This design was run with a modified .lib file in place of the original IHP SG13G2 PDK's. Gate delays, capacitances and power were changed (see the excerpt below), so these are not the results of the original IHP SG13G2. The PDK's .lef, .gds and wire RC files are unchanged.

===== src/rtl/alu_op_driver_if.sv =====
// Bundle of request, ALU-drive, response and statistics signals for alu_op_driver.
// The master modport is the driver's view; the slave modport is the view of the
// environment that issues requests, models the ALU and consumes responses.
interface alu_op_driver_if #(
    parameter int WIDTH = 4,
    parameter int CNTW  = 8
);
    // request channel
    logic             i_req_valid;
    logic             o_req_ready;
    logic [WIDTH-1:0] i_req_arg0;
    logic [WIDTH-1:0] i_req_arg1;
    logic [1:0]       i_req_oper;

    // ALU operand / result side
    logic [WIDTH-1:0] o_arg0;
    logic [WIDTH-1:0] o_arg1;
    logic [1:0]       o_oper;
    logic [WIDTH-1:0] i_alu_result;
    logic [3:0]       i_alu_flag;

    // response channel
    logic             o_rsp_valid;
    logic             i_rsp_ready;
    logic [WIDTH-1:0] o_rsp_result;
    logic [3:0]       o_rsp_flag;
    logic [1:0]       o_rsp_oper;

    // statistics
    logic             i_clr_cnt;
    logic [CNTW-1:0]  o_err_cnt;
    logic [CNTW-1:0]  o_ovf_cnt;

    modport master (
        input  i_req_valid, i_req_arg0, i_req_arg1, i_req_oper,
        output o_req_ready,
        output o_arg0, o_arg1, o_oper,
        input  i_alu_result, i_alu_flag,
        output o_rsp_valid, o_rsp_result, o_rsp_flag, o_rsp_oper,
        input  i_rsp_ready,
        input  i_clr_cnt,
        output o_err_cnt, o_ovf_cnt
    );

    modport slave (
        output i_req_valid, i_req_arg0, i_req_arg1, i_req_oper,
        input  o_req_ready,
        input  o_arg0, o_arg1, o_oper,
        output i_alu_result, i_alu_flag,
        input  o_rsp_valid, o_rsp_result, o_rsp_flag, o_rsp_oper,
        output i_rsp_ready,
        output i_clr_cnt,
        input  o_err_cnt, o_ovf_cnt
    );
endinterface


===== src/rtl/alu_op_driver.sv =====
// Request-side master for the 4-operation ALU. One operation in flight at a time:
// accept a request, drive the ALU operands, wait LAT cycles, capture result and
// flags, and hold them on the response channel until consumed. Keeps saturating
// error and overflow counters of captured responses.
module alu_op_driver #(
    parameter int WIDTH = 4,
    parameter int LAT   = 1,   // ALU register stages, 0..15
    parameter int CNTW  = 8
) (
    input logic             i_clk,
    input logic             i_rstn,
    alu_op_driver_if.master bus
);

    typedef enum logic [1:0] {
        IDLE = 2'd0,
        WAIT = 2'd1,
        RESP = 2'd2
    } state_t;

    state_t     state;
    state_t     state_next;
    logic [3:0] wait_cnt;
    logic       accept;
    logic       capture;
    logic       req_ready_next;
    logic       rsp_valid_next;

    // Increment by one unless disabled or already at the all-ones ceiling.
    function automatic logic [CNTW-1:0] sat_inc(input logic [CNTW-1:0] value,
                                                input logic            en);
        if (en && (value != {CNTW{1'b1}}))
            return value + {{(CNTW-1){1'b0}}, 1'b1};
        return value;
    endfunction

    // Request handshake uses the registered ready, so nothing is accepted on the
    // first edge after reset release.
    assign accept  = (state == IDLE) && bus.i_req_valid && bus.o_req_ready;
    // The ALU output is sampled once the wait counter has drained.
    assign capture = (state == WAIT) && (wait_cnt == 4'd0);

    // State register.
    always_ff @(posedge i_clk or negedge i_rstn) begin
        if (!i_rstn) state <= IDLE;
        else         state <= state_next;
    end

    // Next-state decode.
    always_comb begin
        state_next = state;
        unique case (state)
            IDLE:    if (accept)          state_next = WAIT;
            WAIT:    if (capture)         state_next = RESP;
            RESP:    if (bus.i_rsp_ready) state_next = IDLE;
            default:                      state_next = IDLE;
        endcase
    end

    // Output decode: handshake outputs are registered versions of the next state.
    always_comb begin
        req_ready_next = (state_next == IDLE);
        rsp_valid_next = (state_next == RESP);
    end

    // Registered handshake outputs; no input reaches them combinationally.
    always_ff @(posedge i_clk or negedge i_rstn) begin
        if (!i_rstn) begin
            bus.o_req_ready <= 1'b0;
            bus.o_rsp_valid <= 1'b0;
        end else begin
            bus.o_req_ready <= req_ready_next;
            bus.o_rsp_valid <= rsp_valid_next;
        end
    end

    // Wait counter: loaded with the ALU latency on accept, drained in WAIT.
    always_ff @(posedge i_clk or negedge i_rstn) begin
        if (!i_rstn) begin
            wait_cnt <= 4'd0;
        end else if (accept) begin
            wait_cnt <= 4'(LAT);
        end else if ((state == WAIT) && (wait_cnt != 4'd0)) begin
            wait_cnt <= wait_cnt - 4'd1;
        end
    end

    // Operand registers: loaded on accept, held until the next accepted request.
    always_ff @(posedge i_clk or negedge i_rstn) begin
        if (!i_rstn) begin
            bus.o_arg0 <= '0;
            bus.o_arg1 <= '0;
            bus.o_oper <= 2'b00;
        end else if (accept) begin
            bus.o_arg0 <= bus.i_req_arg0;
            bus.o_arg1 <= bus.i_req_arg1;
            bus.o_oper <= bus.i_req_oper;
        end
    end

    // Response capture: flags are taken verbatim from the ALU and held afterwards.
    always_ff @(posedge i_clk or negedge i_rstn) begin
        if (!i_rstn) begin
            bus.o_rsp_result <= '0;
            bus.o_rsp_flag   <= 4'b0000;
            bus.o_rsp_oper   <= 2'b00;
        end else if (capture) begin
            bus.o_rsp_result <= bus.i_alu_result;
            bus.o_rsp_flag   <= bus.i_alu_flag;
            bus.o_rsp_oper   <= bus.o_oper;
        end
    end

    // Statistic counters: a clear overrides any increment on the same edge.
    always_ff @(posedge i_clk or negedge i_rstn) begin
        if (!i_rstn) begin
            bus.o_err_cnt <= '0;
            bus.o_ovf_cnt <= '0;
        end else if (bus.i_clr_cnt) begin
            bus.o_err_cnt <= '0;
            bus.o_ovf_cnt <= '0;
        end else if (capture) begin
            bus.o_err_cnt <= sat_inc(bus.o_err_cnt, bus.i_alu_flag[0]);
            bus.o_ovf_cnt <= sat_inc(bus.o_ovf_cnt, bus.i_alu_flag[3]);
        end
    end

endmodule


===== src/flat_wrapper.sv =====
// flat-port wrapper written by rule: the top's interface ports become plain ports
module alu_op_driver_flat 
#(
    parameter int WIDTH = 4,
    parameter int LAT   = 1,                                
    parameter int CNTW  = 8
)
  (i_clk, i_rstn, bus_i_req_valid, bus_i_req_arg0, bus_i_req_arg1, bus_i_req_oper, bus_o_req_ready, bus_o_arg0, bus_o_arg1, bus_o_oper, bus_i_alu_result, bus_i_alu_flag, bus_o_rsp_valid, bus_o_rsp_result, bus_o_rsp_flag, bus_o_rsp_oper, bus_i_rsp_ready, bus_i_clr_cnt, bus_o_err_cnt, bus_o_ovf_cnt);
  alu_op_driver_if #(.WIDTH(WIDTH), .CNTW(CNTW)) bus_i ();
  input logic i_clk;
  input logic i_rstn;
  input wire logic [$bits(bus_i.i_req_valid)-1:0] bus_i_req_valid;
  input wire logic [$bits(bus_i.i_req_arg0)-1:0] bus_i_req_arg0;
  input wire logic [$bits(bus_i.i_req_arg1)-1:0] bus_i_req_arg1;
  input wire logic [$bits(bus_i.i_req_oper)-1:0] bus_i_req_oper;
  output wire logic [$bits(bus_i.o_req_ready)-1:0] bus_o_req_ready;
  output wire logic [$bits(bus_i.o_arg0)-1:0] bus_o_arg0;
  output wire logic [$bits(bus_i.o_arg1)-1:0] bus_o_arg1;
  output wire logic [$bits(bus_i.o_oper)-1:0] bus_o_oper;
  input wire logic [$bits(bus_i.i_alu_result)-1:0] bus_i_alu_result;
  input wire logic [$bits(bus_i.i_alu_flag)-1:0] bus_i_alu_flag;
  output wire logic [$bits(bus_i.o_rsp_valid)-1:0] bus_o_rsp_valid;
  output wire logic [$bits(bus_i.o_rsp_result)-1:0] bus_o_rsp_result;
  output wire logic [$bits(bus_i.o_rsp_flag)-1:0] bus_o_rsp_flag;
  output wire logic [$bits(bus_i.o_rsp_oper)-1:0] bus_o_rsp_oper;
  input wire logic [$bits(bus_i.i_rsp_ready)-1:0] bus_i_rsp_ready;
  input wire logic [$bits(bus_i.i_clr_cnt)-1:0] bus_i_clr_cnt;
  output wire logic [$bits(bus_i.o_err_cnt)-1:0] bus_o_err_cnt;
  output wire logic [$bits(bus_i.o_ovf_cnt)-1:0] bus_o_ovf_cnt;
  assign bus_i.i_req_valid = bus_i_req_valid;
  assign bus_i.i_req_arg0 = bus_i_req_arg0;
  assign bus_i.i_req_arg1 = bus_i_req_arg1;
  assign bus_i.i_req_oper = bus_i_req_oper;
  assign bus_o_req_ready = bus_i.o_req_ready;
  assign bus_o_arg0 = bus_i.o_arg0;
  assign bus_o_arg1 = bus_i.o_arg1;
  assign bus_o_oper = bus_i.o_oper;
  assign bus_i.i_alu_result = bus_i_alu_result;
  assign bus_i.i_alu_flag = bus_i_alu_flag;
  assign bus_o_rsp_valid = bus_i.o_rsp_valid;
  assign bus_o_rsp_result = bus_i.o_rsp_result;
  assign bus_o_rsp_flag = bus_i.o_rsp_flag;
  assign bus_o_rsp_oper = bus_i.o_rsp_oper;
  assign bus_i.i_rsp_ready = bus_i_rsp_ready;
  assign bus_i.i_clr_cnt = bus_i_clr_cnt;
  assign bus_o_err_cnt = bus_i.o_err_cnt;
  assign bus_o_ovf_cnt = bus_i.o_ovf_cnt;
  alu_op_driver #(.WIDTH(WIDTH), .LAT(LAT), .CNTW(CNTW)) u_core (.i_clk(i_clk), .i_rstn(i_rstn), .bus(bus_i));
endmodule

===== config.mk =====
export PLATFORM = ihp-sg13g2
export DESIGN_NAME = alu_op_driver_flat
export DESIGN_NICKNAME = d
export VERILOG_FILES = /design/src/rtl/alu_op_driver_if.sv /design/src/rtl/alu_op_driver.sv /design/src/flat_wrapper.sv
export SDC_FILE = /design/constraint.sdc
export NUM_CORES = 1
export LEC_CHECK = 0
export BUFFER_PORTS_ARGS = -buffer_cell sg13g2_buf_2
export CAP_MARGIN = 20
export CORE_ASPECT_RATIO = 1.5
export CORE_UTILIZATION = 52
export DETAILED_ROUTE_END_ITERATION = 8
export GPL_TIMING_DRIVEN = 1
export LIB_FILES = /design/modified/sg13g2_stdcell_typ_1p20V_25C.lib
export PLACE_DENSITY = 0.81
export SETUP_SLACK_MARGIN = 0.05
export SLEW_MARGIN = 15
export SYNTH_ARGS = -nofsm -noshare
export SYNTH_HDL_FRONTEND = slang
export SYNTH_SLANG_ARGS = --single-unit

===== constraint.sdc =====
create_clock -name i_clk -period 1.5 [get_ports i_clk]
set_input_delay 0.3 -clock i_clk [delete_from_list [all_inputs] [get_ports i_clk]]
set_output_delay 0.3 -clock i_clk [all_outputs]
set_load 0.01 [all_outputs]

===== ihp-sg13g2_excerpts/config.mk =====
# Excerpt of ihp-sg13g2/config.mk
# A value set with ?= is a default, which the design's own settings replace.
export DONT_USE_CELLS += \
sg13g2_lgcp_1 \
sg13g2_sighold \
sg13g2_slgcp_1 \
sg13g2_dfrbp_2
export IO_PLACER_V ?= Metal2
export IO_PLACER_H ?= Metal3
export CORE_MARGIN ?= 17.5
export PLACE_DENSITY ?= 0.65
export MIN_ROUTING_LAYER    ?= Metal2
export MAX_ROUTING_LAYER    ?= Metal5

===== ihp-sg13g2_excerpts/tech.lef =====
# Excerpt of ihp-sg13g2/lef/sg13g2_tech.lef
LAYER Metal1
  TYPE ROUTING ;
  DIRECTION HORIZONTAL ;
  PITCH 0.42 ;
  WIDTH 0.16 ;
END Metal1
LAYER Metal2
  TYPE ROUTING ;
  DIRECTION VERTICAL ;
  PITCH 0.48 ;
  WIDTH 0.20 ;
END Metal2
LAYER Metal3
  TYPE ROUTING ;
  DIRECTION HORIZONTAL ;
  PITCH 0.42 ;
  WIDTH 0.20 ;
END Metal3
LAYER Metal4
  TYPE ROUTING ;
  DIRECTION VERTICAL ;
  PITCH 0.48 ;
  WIDTH 0.20 ;
END Metal4
LAYER Metal5
  TYPE ROUTING ;
  DIRECTION HORIZONTAL ;
  PITCH 0.42 ;
  WIDTH 0.20 ;
END Metal5
# Excerpt of ihp-sg13g2/lef/sg13g2_stdcell.lef
SITE CoreSite
  CLASS CORE ;
  SIZE 0.48 BY 3.78 ;
END CoreSite

===== ihp-sg13g2_excerpts/setRC.tcl =====
# Excerpt of ihp-sg13g2/setRC.tcl
# Resistance in kohm and capacitance in pF, per um of wire. Final timing uses extracted values instead.
set_layer_rc -layer Metal2 -resistance 2.53519E-03 -capacitance 1.69121E-04
set_layer_rc -layer Metal3 -resistance 1.54329E-03 -capacitance 1.82832E-04
set_layer_rc -layer Metal4 -resistance 6.31424E-04 -capacitance 1.66454E-04
set_layer_rc -layer Metal5 -resistance 6.84051E-04 -capacitance 8.57431E-05
set_wire_rc -signal -resistance 2.07259E-03 -capacitance 1.73072E-04
set_wire_rc -clock -resistance 2.48603E-03 -capacitance 1.44812E-04

===== ihp-sg13g2_excerpts/modified/cells.lib =====
/* Modified .lib (not the original IHP SG13G2 values) */
/* An excerpt, not the whole library; the values are the modified ones that the flow read. Cells:
   for some kinds of gate, the type with the most instances after synthesis (run 1). Some cells of
   the worst setup path after synthesis (run 1) are included. Some of that path's arcs have their
   delay table, with only the index points near the path's slews and loads. Where several tables fit
   an arc's edges, the slowest sets its delay; tables that set no delay on this path are left out.
   Further tables are examples, with their first few index points only. Other cells, attributes and
   tables are omitted. */
/* /design/modified/sg13g2_stdcell_typ_1p20V_25C.lib (modified) */
library (sg13g2_stdcell_typ_1p20V_25C) {
  delay_model : table_lookup;
  capacitive_load_unit (1,pf);
  leakage_power_unit : "1pW";
  time_unit : "1ns";
  voltage_unit : "1V";
  input_threshold_pct_fall : 50;
  input_threshold_pct_rise : 50;
  nom_voltage : 1.2;
  output_threshold_pct_fall : 50;
  output_threshold_pct_rise : 50;
  slew_lower_threshold_pct_fall : 20;
  slew_lower_threshold_pct_rise : 20;
  slew_upper_threshold_pct_fall : 80;
  slew_upper_threshold_pct_rise : 80;
  power_lut_template (POWER_7x7ds1) {
    variable_1 : input_transition_time;
    variable_2 : total_output_net_capacitance;
  }
  lu_table_template (TIMING_DELAY_7x7ds1) {
    variable_1 : input_net_transition;
    variable_2 : total_output_net_capacitance;
  }
  power_lut_template (passive_POWER_7x1ds1) {
    variable_1 : input_transition_time;
  }
  cell (sg13g2_a21oi_1) {
    area : 9.072;
    cell_leakage_power : 60.6728;
    pin (Y) {
      direction : "output";
      function : "!((A1*A2)+B1)";
      timing () {
        related_pin : "A1";
        timing_sense : negative_unate;
        timing_type : combinational;
        cell_rise (TIMING_DELAY_7x7ds1) {
          index_1 ("0.0186, 0.0966, 0.174");
          index_2 ("0.001, 0.0234");
          values ( \
            "0.041281, 0.157259", \
            "0.0639301, 0.185823", \
            "0.0763282, 0.209838" \
          );
        }
      }
      internal_power () {
        related_pin : "B1";
        rise_power (POWER_7x7ds1) {
          index_1 ("0.0186, 0.0966");
          index_2 ("0.001, 0.0234");
          values ( \
            "0.00171973, 0.00206285", \
            "0.00167415, 0.00187201" \
          );
        }
      }
    }
    pin (A1) {
      direction : "input";
      capacitance : 0.00355643;
      rise_capacitance : 0.00352339;
      fall_capacitance : 0.00358947;
    }
    pin (A2) {
      direction : "input";
      capacitance : 0.0035984;
      rise_capacitance : 0.00365307;
      fall_capacitance : 0.00354373;
    }
    pin (B1) {
      direction : "input";
      capacitance : 0.00339638;
      rise_capacitance : 0.00347958;
      fall_capacitance : 0.00331319;
    }
  }
  cell (sg13g2_and3_1) {
    area : 12.7008;
    cell_leakage_power : 60.1314;
    pin (X) {
      direction : "output";
      function : "(A*B*C)";
      timing () {
        related_pin : "A";
        timing_sense : positive_unate;
        timing_type : combinational;
        cell_rise (TIMING_DELAY_7x7ds1) {
          index_1 ("0.0186, 0.0966, 0.174");
          index_2 ("0.001, 0.0234, 0.039");
          values ( \
            "0.0943954, 0.173783, 0.219945", \
            "0.127785, 0.207709, 0.254172", \
            "0.152091, 0.233627, 0.280114" \
          );
        }
      }
    }
    pin (A) {
      direction : "input";
      capacitance : 0.00344858;
      rise_capacitance : 0.0034389;
      fall_capacitance : 0.00345825;
    }
    pin (B) {
      direction : "input";
      capacitance : 0.0034196;
      rise_capacitance : 0.00347688;
      fall_capacitance : 0.00336231;
    }
    pin (C) {
      direction : "input";
      capacitance : 0.00343057;
      rise_capacitance : 0.00350419;
      fall_capacitance : 0.00335696;
    }
  }
  cell (sg13g2_buf_1) {
    area : 7.2576;
    cell_leakage_power : 62.8807;
    pin (X) {
      direction : "output";
      function : "A";
    }
    pin (A) {
      direction : "input";
      capacitance : 0.00294241;
      rise_capacitance : 0.00298055;
      fall_capacitance : 0.00290427;
    }
  }
  cell (sg13g2_buf_4) {
    area : 14.5152;
    pin (X) {
      direction : "output";
      function : "A";
      timing () {
        related_pin : "A";
        timing_sense : positive_unate;
        timing_type : combinational;
        cell_fall (TIMING_DELAY_7x7ds1) {
          index_1 ("0.0186, 0.0966, 0.174");
          index_2 ("0.001, 0.0936, 0.156");
          values ( \
            "0.0711868, 0.144376, 0.184747", \
            "0.113823, 0.188163, 0.228712", \
            "0.141958, 0.218676, 0.259189" \
          );
        }
      }
    }
    pin (A) {
      direction : "input";
      capacitance : 0.00481279;
      rise_capacitance : 0.00501696;
      fall_capacitance : 0.00460864;
    }
  }
  cell (sg13g2_dfrbpq_1) {
    area : 48.9888;
    cell_leakage_power : 204.206;
    pin (Q) {
      direction : "output";
      function : "IQ";
      timing () {
        related_pin : "CLK";
        timing_sense : non_unate;
        timing_type : rising_edge;
        cell_fall (TIMING_DELAY_7x7ds1) {
          index_1 ("0.0186, 0.0966");
          index_2 ("0.001, 0.0234");
          values ( \
            "0.135771, 0.184024", \
            "0.168867, 0.217231" \
          );
        }
      }
    }
    pin (CLK) {
      direction : "input";
      capacitance : 0.00332362;
      rise_capacitance : 0.00356322;
      fall_capacitance : 0.00304408;
      internal_power () {
        rise_power (passive_POWER_7x1ds1) {
          index_1 ("0.0186, 0.0966");
          values ( \
            "0.0058548, 0.00565007" \
          );
        }
      }
    }
    pin (D) {
      direction : "input";
      capacitance : 0.00170354;
      rise_capacitance : 0.00169144;
      fall_capacitance : 0.00171566;
    }
    pin (RESET_B) {
      direction : "input";
      capacitance : 0.00610399;
      rise_capacitance : 0.00611591;
      fall_capacitance : 0.00609406;
    }
    ff (IQ,IQN) {
      clear : "RESET_B'";
      clocked_on : "CLK";
      next_state : "D";
    }
  }
  cell (sg13g2_inv_1) {
    area : 5.4432;
    cell_leakage_power : 22.6812;
    pin (Y) {
      direction : "output";
      function : "!(A)";
      timing () {
        related_pin : "A";
        timing_sense : negative_unate;
        timing_type : combinational;
        cell_rise (TIMING_DELAY_7x7ds1) {
          index_1 ("0.0186, 0.0966, 0.174");
          index_2 ("0.001, 0.0234, 0.039");
          values ( \
            "0.0170687, 0.0704644, 0.106354", \
            "0.0330617, 0.105725, 0.143044", \
            "0.0410512, 0.133655, 0.175327" \
          );
        }
      }
    }
    pin (A) {
      direction : "input";
      capacitance : 0.00358431;
      rise_capacitance : 0.003649;
      fall_capacitance : 0.00351964;
    }
  }
  cell (sg13g2_mux2_1) {
    area : 18.144;
    cell_leakage_power : 135.486;
    pin (X) {
      direction : "output";
      function : "(!S*A0)+(S*A1)";
      timing () {
        related_pin : "S";
        timing_sense : negative_unate;
        timing_type : combinational;
        when : "(A0 * !A1)";
        cell_fall (TIMING_DELAY_7x7ds1) {
          index_1 ("0.0186, 0.0966, 0.174");
          index_2 ("0.001, 0.0234");
          values ( \
            "0.127518, 0.188309", \
            "0.158233, 0.218957", \
            "0.177805, 0.238421" \
          );
        }
      }
      internal_power () {
        related_pin : "S";
        rise_power (POWER_7x7ds1) {
          index_1 ("0.0186, 0.0966");
          index_2 ("0.001, 0.0234");
          values ( \
            "0.00553683, 0.005769", \
            "0.00548111, 0.00570151" \
          );
        }
      }
    }
    pin (A0) {
      direction : "input";
      capacitance : 0.00378155;
      rise_capacitance : 0.00383929;
      fall_capacitance : 0.00372379;
    }
    pin (A1) {
      direction : "input";
      capacitance : 0.00392307;
      rise_capacitance : 0.00398058;
      fall_capacitance : 0.00386556;
    }
    pin (S) {
      direction : "input";
      capacitance : 0.00686842;
      rise_capacitance : 0.00693136;
      fall_capacitance : 0.00680548;
    }
  }
  cell (sg13g2_nand2b_1) {
    area : 9.072;
    cell_leakage_power : 54.0196;
    pin (Y) {
      direction : "output";
      function : "!(!A_N*B)";
      timing () {
        related_pin : "A_N";
        timing_sense : positive_unate;
        timing_type : combinational;
        cell_rise (TIMING_DELAY_7x7ds1) {
          index_1 ("0.0186, 0.0966, 0.174");
          index_2 ("0.001, 0.0234, 0.039");
          values ( \
            "0.0432346, 0.0975773, 0.1337", \
            "0.0709161, 0.125733, 0.16201", \
            "0.0883743, 0.143692, 0.179912" \
          );
        }
      }
    }
    pin (A_N) {
      direction : "input";
      capacitance : 0.00255609;
      rise_capacitance : 0.00259019;
      fall_capacitance : 0.00252198;
    }
    pin (B) {
      direction : "input";
      capacitance : 0.00344892;
      rise_capacitance : 0.00358383;
      fall_capacitance : 0.00331403;
    }
  }
  cell (sg13g2_nor2_1) {
    area : 7.2576;
    cell_leakage_power : 37.3156;
    pin (Y) {
      direction : "output";
      function : "!(A+B)";
    }
    pin (A) {
      direction : "input";
      capacitance : 0.00319271;
      rise_capacitance : 0.00316279;
      fall_capacitance : 0.00322264;
    }
    pin (B) {
      direction : "input";
      capacitance : 0.00306501;
      rise_capacitance : 0.00314241;
      fall_capacitance : 0.00298761;
    }
  }
  cell (sg13g2_nor4_2) {
    area : 21.7728;
    pin (Y) {
      direction : "output";
      function : "!(A+B+C+D)";
      timing () {
        related_pin : "B";
        timing_sense : negative_unate;
        timing_type : combinational;
        cell_rise (TIMING_DELAY_7x7ds1) {
          index_1 ("0.0186, 0.0966");
          index_2 ("0.001, 0.0468");
          values ( \
            "0.115978, 0.415518", \
            "0.143631, 0.44462" \
          );
        }
      }
    }
    pin (A) {
      direction : "input";
      capacitance : 0.00604682;
      rise_capacitance : 0.00597697;
      fall_capacitance : 0.00611667;
    }
    pin (B) {
      direction : "input";
      capacitance : 0.00600302;
      rise_capacitance : 0.0059848;
      fall_capacitance : 0.00602122;
    }
    pin (C) {
      direction : "input";
      capacitance : 0.00595566;
      rise_capacitance : 0.00598516;
      fall_capacitance : 0.00592617;
    }
    pin (D) {
      direction : "input";
      capacitance : 0.00581067;
      rise_capacitance : 0.00600461;
      fall_capacitance : 0.00561672;
    }
  }
  cell (sg13g2_o21ai_1) {
    area : 9.072;
    cell_leakage_power : 50.656;
    pin (Y) {
      direction : "output";
      function : "!((A1+A2)*B1)";
      timing () {
        related_pin : "A1";
        timing_sense : negative_unate;
        timing_type : combinational;
        cell_rise (TIMING_DELAY_7x7ds1) {
          index_1 ("0.0186, 0.0966");
          index_2 ("0.001, 0.0234, 0.039");
          values ( \
            "0.0601573, 0.201264, 0.297886", \
            "0.0858135, 0.230429, 0.327305" \
          );
        }
      }
    }
    pin (A1) {
      direction : "input";
      capacitance : 0.00343898;
      rise_capacitance : 0.00353346;
      fall_capacitance : 0.0033445;
    }
    pin (A2) {
      direction : "input";
      capacitance : 0.00340741;
      rise_capacitance : 0.00359809;
      fall_capacitance : 0.00321673;
    }
    pin (B1) {
      direction : "input";
      capacitance : 0.00327382;
      rise_capacitance : 0.00336561;
      fall_capacitance : 0.00318203;
    }
  }
  cell (sg13g2_or2_1) {
    area : 9.072;
    pin (X) {
      direction : "output";
      function : "(A+B)";
      timing () {
        related_pin : "A";
        timing_sense : positive_unate;
        timing_type : combinational;
        cell_fall (TIMING_DELAY_7x7ds1) {
          index_1 ("0.0186, 0.0966, 0.174");
          index_2 ("0.001, 0.0234");
          values ( \
            "0.102001, 0.173114", \
            "0.134297, 0.206314", \
            "0.156855, 0.230723" \
          );
        }
      }
    }
    pin (A) {
      direction : "input";
      capacitance : 0.00306125;
      rise_capacitance : 0.00304953;
      fall_capacitance : 0.00307296;
    }
    pin (B) {
      direction : "input";
      capacitance : 0.00284843;
      rise_capacitance : 0.00291271;
      fall_capacitance : 0.00278413;
    }
  }
  cell (sg13g2_or4_2) {
    area : 16.3296;
    cell_leakage_power : 64.6323;
    pin (X) {
      direction : "output";
      function : "(A+B+C+D)";
    }
    pin (A) {
      direction : "input";
      capacitance : 0.00318422;
      rise_capacitance : 0.00319746;
      fall_capacitance : 0.00317097;
    }
    pin (B) {
      direction : "input";
      capacitance : 0.00309396;
      rise_capacitance : 0.00313378;
      fall_capacitance : 0.00305414;
    }
    pin (C) {
      direction : "input";
      capacitance : 0.00305474;
      rise_capacitance : 0.00311515;
      fall_capacitance : 0.00299433;
    }
    pin (D) {
      direction : "input";
      capacitance : 0.00294879;
      rise_capacitance : 0.00307916;
      fall_capacitance : 0.00281845;
    }
  }
}

(results with the modified .lib)
== Use of the excerpt's cells after synthesis (run 1) ==
{| class="wikitable"
|+ Cells by type
! cell !! number !! area of all instances (sq um)
|-
| dfrbpq_1 || 43 || 2106.5
|-
| mux2_1 || 23 || 417.3
|-
| a21oi_1 || 11 || 99.8
|-
| nand2b_1 || 11 || 99.8
|-
| nor2_1 || 9 || 65.3
|-
| o21ai_1 || 8 || 72.6
|-
| inv_1 || 5 || 27.2
|-
| buf_1 || 4 || 29.0
|-
| and3_1 || 3 || 38.1
|-
| nor4_2 || 2 || 43.5
|-
| or4_2 || 2 || 32.7
|-
| or2_1 || 2 || 18.1
|-
| buf_4 || 1 || 14.5
|-
| types not in the excerpt (15) || 46 || 469.9
|-
| total || 170 || 3534.5
|}

== Slew, load and delay along the worst setup path after synthesis (run 1) ==
Ideal clock, no wire load.

* Path type: register to register
* Clock arrival at the launching flip-flop: 0.0000 ns

{| class="wikitable"
|+ Arcs
! cell !! pins !! edge in and out !! slew at the input (ns) !! fanout !! load (pF) !! arc delay (ns)
|-
| dfrbpq_1 || CLK -> Q || rise -> fall || 0.0000 || 7 || 0.0212 || 0.1714
|-
| or4_2 || A -> X || fall -> fall || 0.0638 || 5 || 0.0246 || 0.3313
|-
| or2_1 || A -> X || fall -> fall || 0.0976 || 1 || 0.0046 || 0.1462
|-
| buf_4 || A -> X || fall -> fall || 0.0377 || 9 || 0.0306 || 0.1051
|-
| nor4_2 || B -> Y || fall -> rise || 0.0438 || 1 || 0.0069 || 0.1638
|-
| mux2_1 || S -> X || rise -> fall || 0.1447 || 1 || 0.0017 || 0.1723
|}

* Arrival time: 1.0901 ns
* Required time: 1.3933 ns
* Setup slack: 0.3032 ns

(results with the modified .lib)
==> reports/qor.log, run 1 <==
INFO  run_status     run_status=complete, no violations
INFO  finish         final_nets=271
INFO  clock_tree     cts_tree=done
INFO  timing         final_critical_path_time_including_i_o_delays_and_setup=1300ps
INFO  timing         setup_total_negative_slack=0ps
INFO  placed_design  placed_cells_incl_taps=237
INFO  setup_path     worstPathMaxFanout=7
INFO  synthesis      synth_seq_area_share=59.6%
INFO  clock_tree     cts-resized-gates=0
INFO  setup_path     reg2reg_from=u_core.wait_cnt[2]$_DFFE_PN0P_
INFO  floorplan      row_count=26
INFO  clock_tree     cts_sinks=43
INFO  power          static-leakage-power=74.2nW
INFO  finish         most-common-layout-cells=sg13g2_buf_2, sg13g2_dfrbpq_1, sg13g2_mux2_1
INFO  setup_path     end_of_the_worst_register_to_register_path=u_core.bus.o_ovf_cnt[1]$_DFFE_PN0P_
INFO  placed_design  placement.io_buffers=60
INFO  floorplan      chipWidth=102um
INFO  power          power_switching_share=33.9%
INFO  finish         antenna-diode-count=0
INFO  power          p_comb_share=28.6%
INFO  setup_path     worstSetupStartpointType=register
INFO  timing         final-setup-viol-count=0
INFO  synthesis      synth.lib_cells_used.distinct=28
INFO  synthesis      syn_area=3530um^2
INFO  setup_path     worstSetupEndpointType=register
INFO  grt            via_count_of_the_first_global_routing_pass=1550
INFO  finish         most_common_cell_after_layout_fill_and_taps_aside=sg13g2_buf_2
INFO  setup_path     critical_path.most_common_cell=sg13g2_or4_2
INFO  synthesis      synth_top_area_cell=sg13g2_dfrbpq_1
INFO  finish         layoutNonFillerInstCount=251
INFO  synthesis      gate_count_of_the_mapped_netlist=170
INFO  setup_path     crit_path_start=u_core.wait_cnt[2]$_DFFE_PN0P_
INFO  route          via_count=1481
INFO  synthesis      average_cell_area_after_synthesis=20.8um^2
INFO  finish         growth_of_design_area_from_synthesis_to_finish=21.2%
INFO  timing         worst_slew_pin_slew=327ps
INFO  grt            first_pass_grt_wire_length=10100um
INFO  clock_tree     cts_made_buffers=9
INFO  floorplan      core=6560um^2
INFO  timing         timing.final.max_slew_violations=0
INFO  floorplan      die_height=136um
INFO  route          route.detailed.wl_per_inst=25.4um
INFO  power          clock_power_share=20.1%
INFO  setup_path     critPathMaxStageDelay=350ps
INFO  flow_run       reported_max_cap_violation_count=0
INFO  setup_path     r2r_cells=5
INFO  placed_design  hpwlAfterDp=4980um
INFO  clock_tree     htree_levels=3
INFO  setup_path     regToRegSetupSlack=200ps
INFO  finish         final_layout_size_suffix_gt1_share=31.1%
INFO  timing         timing.slew.headroom=87.0%
INFO  route          route.metal4.wl=88um
INFO  power          design_power_total=0.00235W
INFO  timing         drv_fanout=0
INFO  timing         grt_setup_unrepaired=no
INFO  clock_tree     cts_hold_repair.buffers=0
INFO  synthesis      synthDominantCellAreaShare=59.6%
INFO  power          switching_power=0.000797W
INFO  timing         max_frequency=771MHz
INFO  clock_tree     cts_setup_buffers=0
INFO  power          worst_vdd_drop=5120uV
INFO  synthesis      synth-seq-cells=43
INFO  route          drt_pre_antenna_iters=4
INFO  floorplan      die-area=13900um^2
INFO  clock_tree     clk_pin_slew_worst_setup_hold_paths=50ps
INFO  grt            globalRouteTotalUtil=6.88%
INFO  route          wl_metal2=3680um
INFO  clock_tree     insertion_delay=280ps
INFO  route          final_antenna_net_count=0
INFO  floorplan      initial_core_util=53.9%
INFO  floorplan      io-pin-count=61
INFO  setup_path     critPathArrivalTime=1470ps
INFO  synthesis      synth_top_cells_by_area=sg13g2_dfrbpq_1, sg13g2_mux2_1, sg13g2_a21oi_1
INFO  setup_path     endpoint=u_core.bus.o_ovf_cnt[1]$_DFFE_PN0P_
INFO  timing         timing_hold_violations_final=0
INFO  route          detail_route.wirelength=6370um
INFO  setup_path     library_cell_contributing_the_largest_single_delay_on_the_critical_path=sg13g2_or4_2
INFO  clock_tree     cts_max_path_buffers=2
INFO  synthesis      synthesis.yosys.warnings=1
INFO  power          pwr-share-seq=51.3%
INFO  finish         layout.core_utilization=65.3%
INFO  setup_path     crit_path_cell_trace=or4_2, or2_1, buf_1, or4_2, o21ai_1
INFO  timing         clock-skew-final=5.44ps
INFO  timing         timing.final.crit_share=86.5%
INFO  route          metal3WireLength=2600um
INFO  power          power_density=548nW/um^2
INFO  route          drtIter0Drc=79
INFO  hold_path      worstHoldPathType=primary input to register
INFO  setup_path     criticalPathCategory=register to register
INFO  route          drc=0
INFO  setup_path     crit_required=1670ps
INFO  grt            antenna_violations_before_repair=0
INFO  floorplan      tapCellCount=0
INFO  route          drt-vias-per-instance=5.90
INFO  clock_tree     cts.root.buffer_cell=sg13g2_buf_4
INFO  placed_design  gp_routability_congestion=0.523
INFO  grt            gr-total-overflow=0
INFO  power          internal_power=0.00155W
INFO  grt            grt_start_max_net_pins=9
INFO  synthesis      syn_nets=193
## metal layers
layer | share of wire (%) | global-route usage [%]
Metal4 | 1.4 | 0
Metal5 | 0 | 0
Metal2 | 58 | 19.8
Metal3 | 41 | 9.45
## worst max-delay path, delay by kind of cell, from the launching register on
family / cells / cell delay, ps
DFF: 1 / 210
and+or+nand+nor: 3 / 790
buffers and inverters: 1 / 150
AOI/OAI and AO/OA: 1 / 40
## worst min path at each step
stage                                    startpoint                              endpoint  slack [ps]  cells past startpoint
2_1_floorplan  u_core.bus.o_rsp_flag[3]$_DFFE_PN0P_  u_core.bus.o_rsp_flag[3]$_DFFE_PN0P_         250                      2
3_3_place_gp   u_core.bus.o_rsp_flag[3]$_DFFE_PN0P_  u_core.bus.o_rsp_flag[3]$_DFFE_PN0P_         260                      2
3_5_place_dp   u_core.bus.o_rsp_flag[3]$_DFFE_PN0P_  u_core.bus.o_rsp_flag[3]$_DFFE_PN0P_         250                      2
4_1_cts                             bus_i_rsp_ready      u_core.bus.o_rsp_valid$_DFF_PN0_         170                      2
5_1_grt                             bus_i_rsp_ready      u_core.bus.o_rsp_valid$_DFF_PN0_         160                      2
6_report                            bus_i_rsp_ready      u_core.bus.o_rsp_valid$_DFF_PN0_         180                      2
## state kept, by name, indices dropped and copies added (netlist names)
signal and count:
u_core.bus.o_rsp_valid 1, u_core.bus.o_rsp_flag 4, u_core.bus.o_arg1 4, u_core.bus.o_err_cnt 8, u_core.wait_cnt 4, u_core.bus.o_rsp_result 4, u_core.state 1, u_core.bus.o_arg0 4
u_core.bus.o_ovf_cnt 8, u_core.bus.o_oper 2, u_core.bus.o_rsp_oper 2, u_core.bus.o_req_ready 1
## stage by stage
step	setup slack, ps	hold slack [ps]	instance area [um^2]
6_report	203	178	4280
5_1_grt	145	160	4280
4_1_cts	210	166	4280
3_5_place_dp	222	254	4130
3_3_place_gp	250	260	4130
2_1_floorplan	303	252	3530
## cell usage after synthesis
master and instances:
sg13g2_a21o_1 1, sg13g2_a21oi_1 11, sg13g2_a221oi_1 3, sg13g2_and2_1 1, sg13g2_and3_1 3, sg13g2_and4_1 2
sg13g2_buf_1 4, sg13g2_buf_4 1, sg13g2_dfrbpq_1 43, sg13g2_inv_1 5, sg13g2_mux2_1 23, sg13g2_nand2_1 8
sg13g2_nand2b_1 11, sg13g2_nand3_1 5, sg13g2_nand3b_1 3, sg13g2_nand4_1 1, sg13g2_nor2_1 9, sg13g2_nor2_2 1
sg13g2_nor2b_1 8, sg13g2_nor3_1 8, sg13g2_nor3_2 1, sg13g2_nor4_1 2, sg13g2_nor4_2 2, sg13g2_o21ai_1 8
sg13g2_or2_1 2, sg13g2_or3_2 1, sg13g2_or4_1 1, sg13g2_or4_2 2
## power by group through the flow
stage,Combinational (W),Sequential [W],Clock (W)
finish,0.000673,0.00120,0.000472
global route,0.000742,0.00123,0.000536
CTS,0.000686,0.00121,0.000487
detailed placement,0.000685,0.00122,0
global placement,0.000672,0.00121,0
floorplan,0.000312,0.00125,0
## final cells by class
| cell class | count | area, um^2 |
|---|---|---|
| Sequential cell | 43 | 2110 |
| Inverter | 5 | 27.2 |
| Multi-Input combinational cell | 117 | 1360 |
| Clock buffer | 9 | 131 |
| Timing Repair Buffer | 72 | 635 |
| Fill cell | 331 | 2270 |
| Clock inverter | 5 | 27.2 |
## cell families (layout without fill, tap and decap cells)
family | Yosys count | count (layout) | synth area share (%)
compound gates | 23 | 23 | 6.47
buf+inv | 10 | 91 | 2.00
mux | 23 | 23 | 11.8
simple gates | 71 | 71 | 20.1
flops | 43 | 43 | 59.6
Power figures use the tool's default switching activity.
==> inputs of run 2 (changes only) <==
- CORE_UTILIZATION: 52 -> 57
- CTS_BUF_LIST: not set -> sg13g2_buf_2
- PLACE_DENSITY: 0.81 -> 0.88
- clock period: 1.5 -> 1.65 ns (I/O delays scaled with it)
(results with the modified .lib)
==> reports/qor.log, run 2 (synthesis gave the netlist of run 1 again) <==
INFO  grt            gr-total-overflow=0
INFO  finish         filler_cell_count=299
INFO  finish         final_nets=270
INFO  setup_path     worstSetupStartpointType=register
INFO  placed_design  dp_worst_setup_slack=379ps
INFO  finish         layoutNonFillerInstCount=250
INFO  timing         setup_total_negative_slack=0ps
INFO  floorplan      row_count=25
INFO  clock_tree     insertion_delay=320ps
INFO  power          power_density=489nW/um^2
INFO  timing         timing_hold_violations_final=0
INFO  floorplan      chipWidth=99.3um
INFO  placed_design  gp_routability_congestion=0.533
INFO  route          drtIter0Drc=117
INFO  setup_path     crit_required=1860ps
INFO  timing         max_frequency=757MHz
INFO  hold_path      holdPathStages=2
INFO  clock_tree     htree_levels=3
INFO  route          wl_metal2=3910um
INFO  floorplan      tapCellCount=0
INFO  timing         clock-skew-final=8.35ps
INFO  timing         timing.final.crit_share=80.0%
INFO  timing         grt_setup_unrepaired=no
INFO  route          route.metal4.wl=129um
INFO  clock_tree     cts.root.buffer_cell=sg13g2_buf_2
INFO  route          drt-vias-per-instance=5.93
INFO  placed_design  placed_cells_incl_taps=236
INFO  route          drc=0
INFO  finish         antenna-diode-count=0
INFO  setup_path     r2r_cells=5
INFO  route          route.detailed.wl_per_inst=26.4um
INFO  clock_tree     cts_sinks=43
INFO  floorplan      die_height=131um
INFO  clock_tree     cts_made_buffers=9
INFO  floorplan      io-pin-count=61
INFO  route          final_antenna_net_count=0
INFO  route          metal3WireLength=2550um
INFO  timing         worst_slew_pin_slew=349ps
INFO  placed_design  placement.io_buffers=60
INFO  route          via_count=1482
INFO  floorplan      core=6030um^2
INFO  timing         drv_fanout=0
INFO  setup_path     critPathArrivalTime=1530ps
INFO  setup_path     worstSetupEndpointType=register
INFO  run_status     run_status=complete, no violations
INFO  clock_tree     cts-resized-gates=0
INFO  floorplan      initial_core_util=58.6%
INFO  clock_tree     clk_pin_slew_worst_setup_hold_paths=90ps
INFO  grt            globalRouteTotalUtil=7.37%
INFO  clock_tree     cts_tree=done
INFO  placed_design  hpwlAfterDp=5160um
INFO  power          static-leakage-power=60.2nW
INFO  setup_path     worstPathMaxFanout=7
INFO  route          topRoutingLayerUsed=Metal4
INFO  timing         final_critical_path_time_including_i_o_delays_and_setup=1320ps
INFO  setup_path     criticalPathCategory=register to register
INFO  power          worst_vdd_drop=4160uV
INFO  timing         setup_ws=329ps
INFO  route          drt_pre_antenna_iters=4
INFO  grt            first_pass_grt_wire_length=10200um
INFO  finish         most_common_cell_after_layout_fill_and_taps_aside=sg13g2_buf_2
INFO  power          design_power_total=0.00206W
INFO  timing         timing.slew.headroom=86.1%
INFO  finish         layout.core_utilization=70.0%
INFO  route          detail_route.wirelength=6590um
INFO  clock_tree     cts_hold_repair.buffers=0
INFO  finish         most-common-layout-cells=sg13g2_buf_2, sg13g2_dfrbpq_1, sg13g2_mux2_1
INFO  flow_run       reported_max_cap_violation_count=0
INFO  grt            grt_start_max_net_pins=9
INFO  finish         top_regs=u_core.bus.o_err_cnt: 8 flops, u_core.bus.o_ovf_cnt: 8 flops
INFO  clock_tree     cts_setup_buffers=0
INFO  finish         final_layout_size_suffix_gt1_share=30.4%
INFO  grt            antenna_violations_before_repair=0
INFO  timing         final-setup-viol-count=0
INFO  timing         timing.final.max_slew_violations=0
INFO  hold_path      worstHoldPathType=primary input to register
INFO  floorplan      die-area=13100um^2
INFO  grt            via_count_of_the_first_global_routing_pass=1523
INFO  finish         growth_of_design_area_from_synthesis_to_finish=19.5%
INFO  clock_tree     cts_max_path_buffers=2
==> run 2: changes by cell type in the layout (fill, tap and decap cells not counted), sizes merged <==
cell,previous run,this run
buf,81,80
==> run 2: worst max-delay path: stages (launching register included) <==
cell and delay (ps):
sg13g2_dfrbpq_1 220, sg13g2_or4_2 350, sg13g2_or2_1 200, sg13g2_buf_1 160, sg13g2_or4_2 240, sg13g2_o21ai_1 40
==> run 2: stage by stage <==
stage                     hold WS [ps]  area [um^2]
after global routing               142         4220
after global placement             259         4120
after floorplan                    252         3530
after detailed placement           253         4120
after CTS                          163         4220
final                              167         4220
==> run 2: area by class of cell <==
type / instances / area, um^2 / share of cell area, %
clock buffer: 9 / 81.6 / 1.93
clock inverter: 5 / 27.2 / 0.644
inverter: 5 / 27.2 / 0.644
multi-input combinational: 117 / 1360 / 32.1
sequential: 43 / 2110 / 49.9
timing repair buffer: 71 / 624 / 14.8
==> run 2: routing by layer <==
metal   up-vias  GRT usage (%)
Metal1      794              -
Metal2      661           20.6
Metal3       27           9.74
Metal4        0          0.181
Metal5        -              0
==> run 2: path summary, 6_finish.rpt <==
check,startpoint,end,slack (ps)
setup reg to reg,u_core.wait_cnt[2]$_DFFE_PN0P_,u_core.bus.o_ovf_cnt[1]$_DFFE_PN0P_,330
min in group asynchronous,i_rstn,u_core.bus.o_rsp_flag[3]$_DFFE_PN0P_,250
hold / removal,bus_i_rsp_ready,u_core.bus.o_rsp_valid$_DFF_PN0_,170
max in group asynchronous,i_rstn,u_core.bus.o_err_cnt[4]$_DFFE_PN0P_,1000
hold reg to reg,u_core.bus.o_rsp_flag[3]$_DFFE_PN0P_,u_core.bus.o_rsp_flag[3]$_DFFE_PN0P_,270
setup / recovery,u_core.wait_cnt[2]$_DFFE_PN0P_,u_core.bus.o_ovf_cnt[1]$_DFFE_PN0P_,330
==> run 2: report_power, final <==
| group | switching [W] | internal (W) |
|---|---|---|
| registers | 0.000143 | 0.000953 |
| clock network | 0.000255 | 0.0000952 |
| logic | 0.000340 | 0.000278 |
| total | 0.000738 | 0.00133 |
==> inputs of run 3 (changes only) <==
- CORE_UTILIZATION: 57 -> 48
- PLACE_DENSITY: 0.88 -> 0.79
- clock period: 1.65 -> 1.14 ns (I/O delays scaled with it)
(results with the modified .lib)
==> reports/qor.log, run 3 (synthesis gave the netlist of run 1 again) <==
INFO  clock_tree     insertion_delay=320ps
INFO  timing         timing.final.max_slew_violations=0
INFO  clock_tree     cts_made_buffers=9
INFO  timing         drv_fanout=0
INFO  power          static-leakage-power=83.4nW
INFO  power          internal_power=0.00198W
INFO  run_status     run_status=finished with violations
INFO  power          power_density=684nW/um^2
INFO  grt            antenna_violations_before_repair=0
INFO  setup_path     crit_path_start=u_core.wait_cnt[3]$_DFFE_PN0P_
INFO  timing         timing.final.crit_share=105%
INFO  timing         grt_setup_unrepaired=yes
INFO  power          p_comb_share=32.7%
INFO  setup_path     crit_required=1340ps
INFO  hold_path      hold_start=bus_i_rsp_ready
INFO  clock_tree     clk_pin_slew_worst_setup_hold_paths=90ps
INFO  finish         filler_cell_count=395
INFO  setup_path     critPathArrivalTime=1390ps
INFO  route          final_antenna_net_count=0
INFO  route          route.detailed.wl_per_inst=24.5um
INFO  finish         layout.core_utilization=62.9%
INFO  finish         final_nets=291
INFO  finish         layoutNonFillerInstCount=271
INFO  floorplan      row_count=27
INFO  placed_design  placement.io_buffers=60
INFO  route          via_count=1542
INFO  timing         final_critical_path_time_including_i_o_delays_and_setup=1190ps
INFO  placed_design  dp_worst_setup_slack=-8.57ps
INFO  timing         setup_total_negative_slack=-105ps
INFO  timing         final-setup-viol-count=5
INFO  finish         growth_of_design_area_from_synthesis_to_finish=26.4%
INFO  floorplan      die_height=140um
INFO  run_status     violations=negative setup slack
INFO  floorplan      core=7100um^2
INFO  setup_path     worstSetupStartpointType=register
INFO  setup_path     worstPathMaxFanout=3
INFO  route          drtIter0Drc=103
INFO  power          power_switching_share=35.1%
INFO  grt            gr-total-overflow=0
INFO  power          clock_power_share=16.4%
INFO  floorplan      die-area=14700um^2
INFO  power          switching_power=0.00107W
INFO  grt            globalRouteTotalUtil=6.61%
INFO  setup_path     criticalPathCategory=register to register
INFO  power          pwr-share-seq=50.8%
INFO  finish         top_regs=u_core.bus.o_err_cnt: 8 flops, u_core.bus.o_ovf_cnt: 8 flops
INFO  timing         clock-skew-final=9.23ps
INFO  timing         setup_ws=-51.6ps
INFO  floorplan      io-pin-count=61
INFO  route          detail_route.wirelength=6640um
INFO  hold_path      worstHoldPathType=primary input to register
INFO  setup_path     worstSetupEndpointType=register
INFO  grt            first_pass_grt_wire_length=10500um
INFO  finish         seqCellArea=2110um^2
INFO  setup_path     reg2reg_from=u_core.wait_cnt[3]$_DFFE_PN0P_
INFO  clock_tree     cts_tree=done
INFO  timing         max_frequency=839MHz
INFO  finish         most-common-layout-cells=sg13g2_buf_2, sg13g2_dfrbpq_1, sg13g2_mux2_1
INFO  timing         timing_hold_violations_final=0
INFO  finish         multi_input_gate_area=1380um^2
INFO  route          drt-vias-per-instance=5.69
INFO  timing         worst_slew_pin_slew=302ps
INFO  grt            grt_start_max_net_pins=9
INFO  floorplan      initial_core_util=49.8%
INFO  timing         final.hold.worst_slack=71.4ps
INFO  power          worst_vdd_drop=7760uV
INFO  clock_tree     cts_sinks=43
INFO  route          drc=0
INFO  timing         timing.slew.headroom=87.9%
INFO  floorplan      chipWidth=105um
INFO  finish         antenna-diode-count=0
INFO  placed_design  gp_routability_congestion=0.526
INFO  clock_tree     cts_max_path_buffers=2
INFO  clock_tree     cts.root.buffer_cell=sg13g2_buf_2
INFO  flow_run       reported_max_cap_violation_count=0
INFO  clock_tree     htree_levels=3
INFO  finish         most_common_cell_after_layout_fill_and_taps_aside=sg13g2_buf_2
INFO  floorplan      tapCellCount=0
INFO  grt            via_count_of_the_first_global_routing_pass=1633
INFO  placed_design  hpwlAfterDp=5210um
INFO  placed_design  placed_cells_incl_taps=253
INFO  finish         final_layout_size_suffix_gt1_share=34.3%
INFO  route          drt_pre_antenna_iters=4
[run 3: final cells by class]
type,instances,area share [%]
Timing Repair Buffer,92,18.8
Clock inverter,5,0.609
Multi-Input combinational cell,117,30.9
Sequential cell,43,47.2
Clock buffer,9,1.83
Inverter,5,0.609
[run 3: worst paths after layout]
kind	to	slack (ps)	cells after the start
max reg2reg	u_core.bus.o_ovf_cnt[5]$_DFFE_PN0P_	-50	5
max	u_core.bus.o_ovf_cnt[5]$_DFFE_PN0P_	-50	5
min	u_core.bus.o_rsp_valid$_DFF_PN0_	70	2
min in group asynchronous	u_core.wait_cnt[2]$_DFFE_PN0P_	150	1
min reg2reg	u_core.bus.o_rsp_flag[3]$_DFFE_PN0P_	270	2
max in group asynchronous	u_core.bus.o_ovf_cnt[6]$_DFFE_PN0P_	610	2
[run 3: critical path, cell delays in order, from the launching register on]
cell	delay (ps)
sg13g2_dfrbpq_2	190
sg13g2_or4_2	290
sg13g2_buf_2	120
sg13g2_or3_2	220
sg13g2_or2_1	140
sg13g2_a221oi_1	110
[run 3: metal layers]
| layer | routed length, um | share of wire (%) | GRT usage (%) |
|---|---|---|---|
| Metal4 | 122 | 1.8 | 0 |
| Metal5 | 0 | 0 | 0 |
| Metal3 | 2520 | 38 | 9.13 |
| Metal2 | 4000 | 60 | 18.4 |
[run 3: power groups by stage]
stage               clock, W  sequential (W)  combinational, W
detailed placement         0         0.00159          0.000971
floorplan                  0         0.00164          0.000411
global route        0.000576         0.00160           0.00109
finish              0.000503         0.00155           0.00100
global placement           0         0.00158          0.000955
CTS                 0.000516         0.00156          0.000990
[run 3: repair_timing]
action | in CTS | in global routing
setup endpoints to repair | 17 | 27
gates resized for setup | 3 | 7
setup buffers | 2 | 2
pin swaps | 7 | 7
hold buffers | 0 | 0
[run 3: stage by stage]
step | total power (W) | cell area [um^2]
finish | 0.00306 | 4470
global placement | 0.00253 | 4290
global route | 0.00326 | 4470
CTS | 0.00307 | 4430
detailed placement | 0.00256 | 4290
floorplan | 0.00205 | 3540
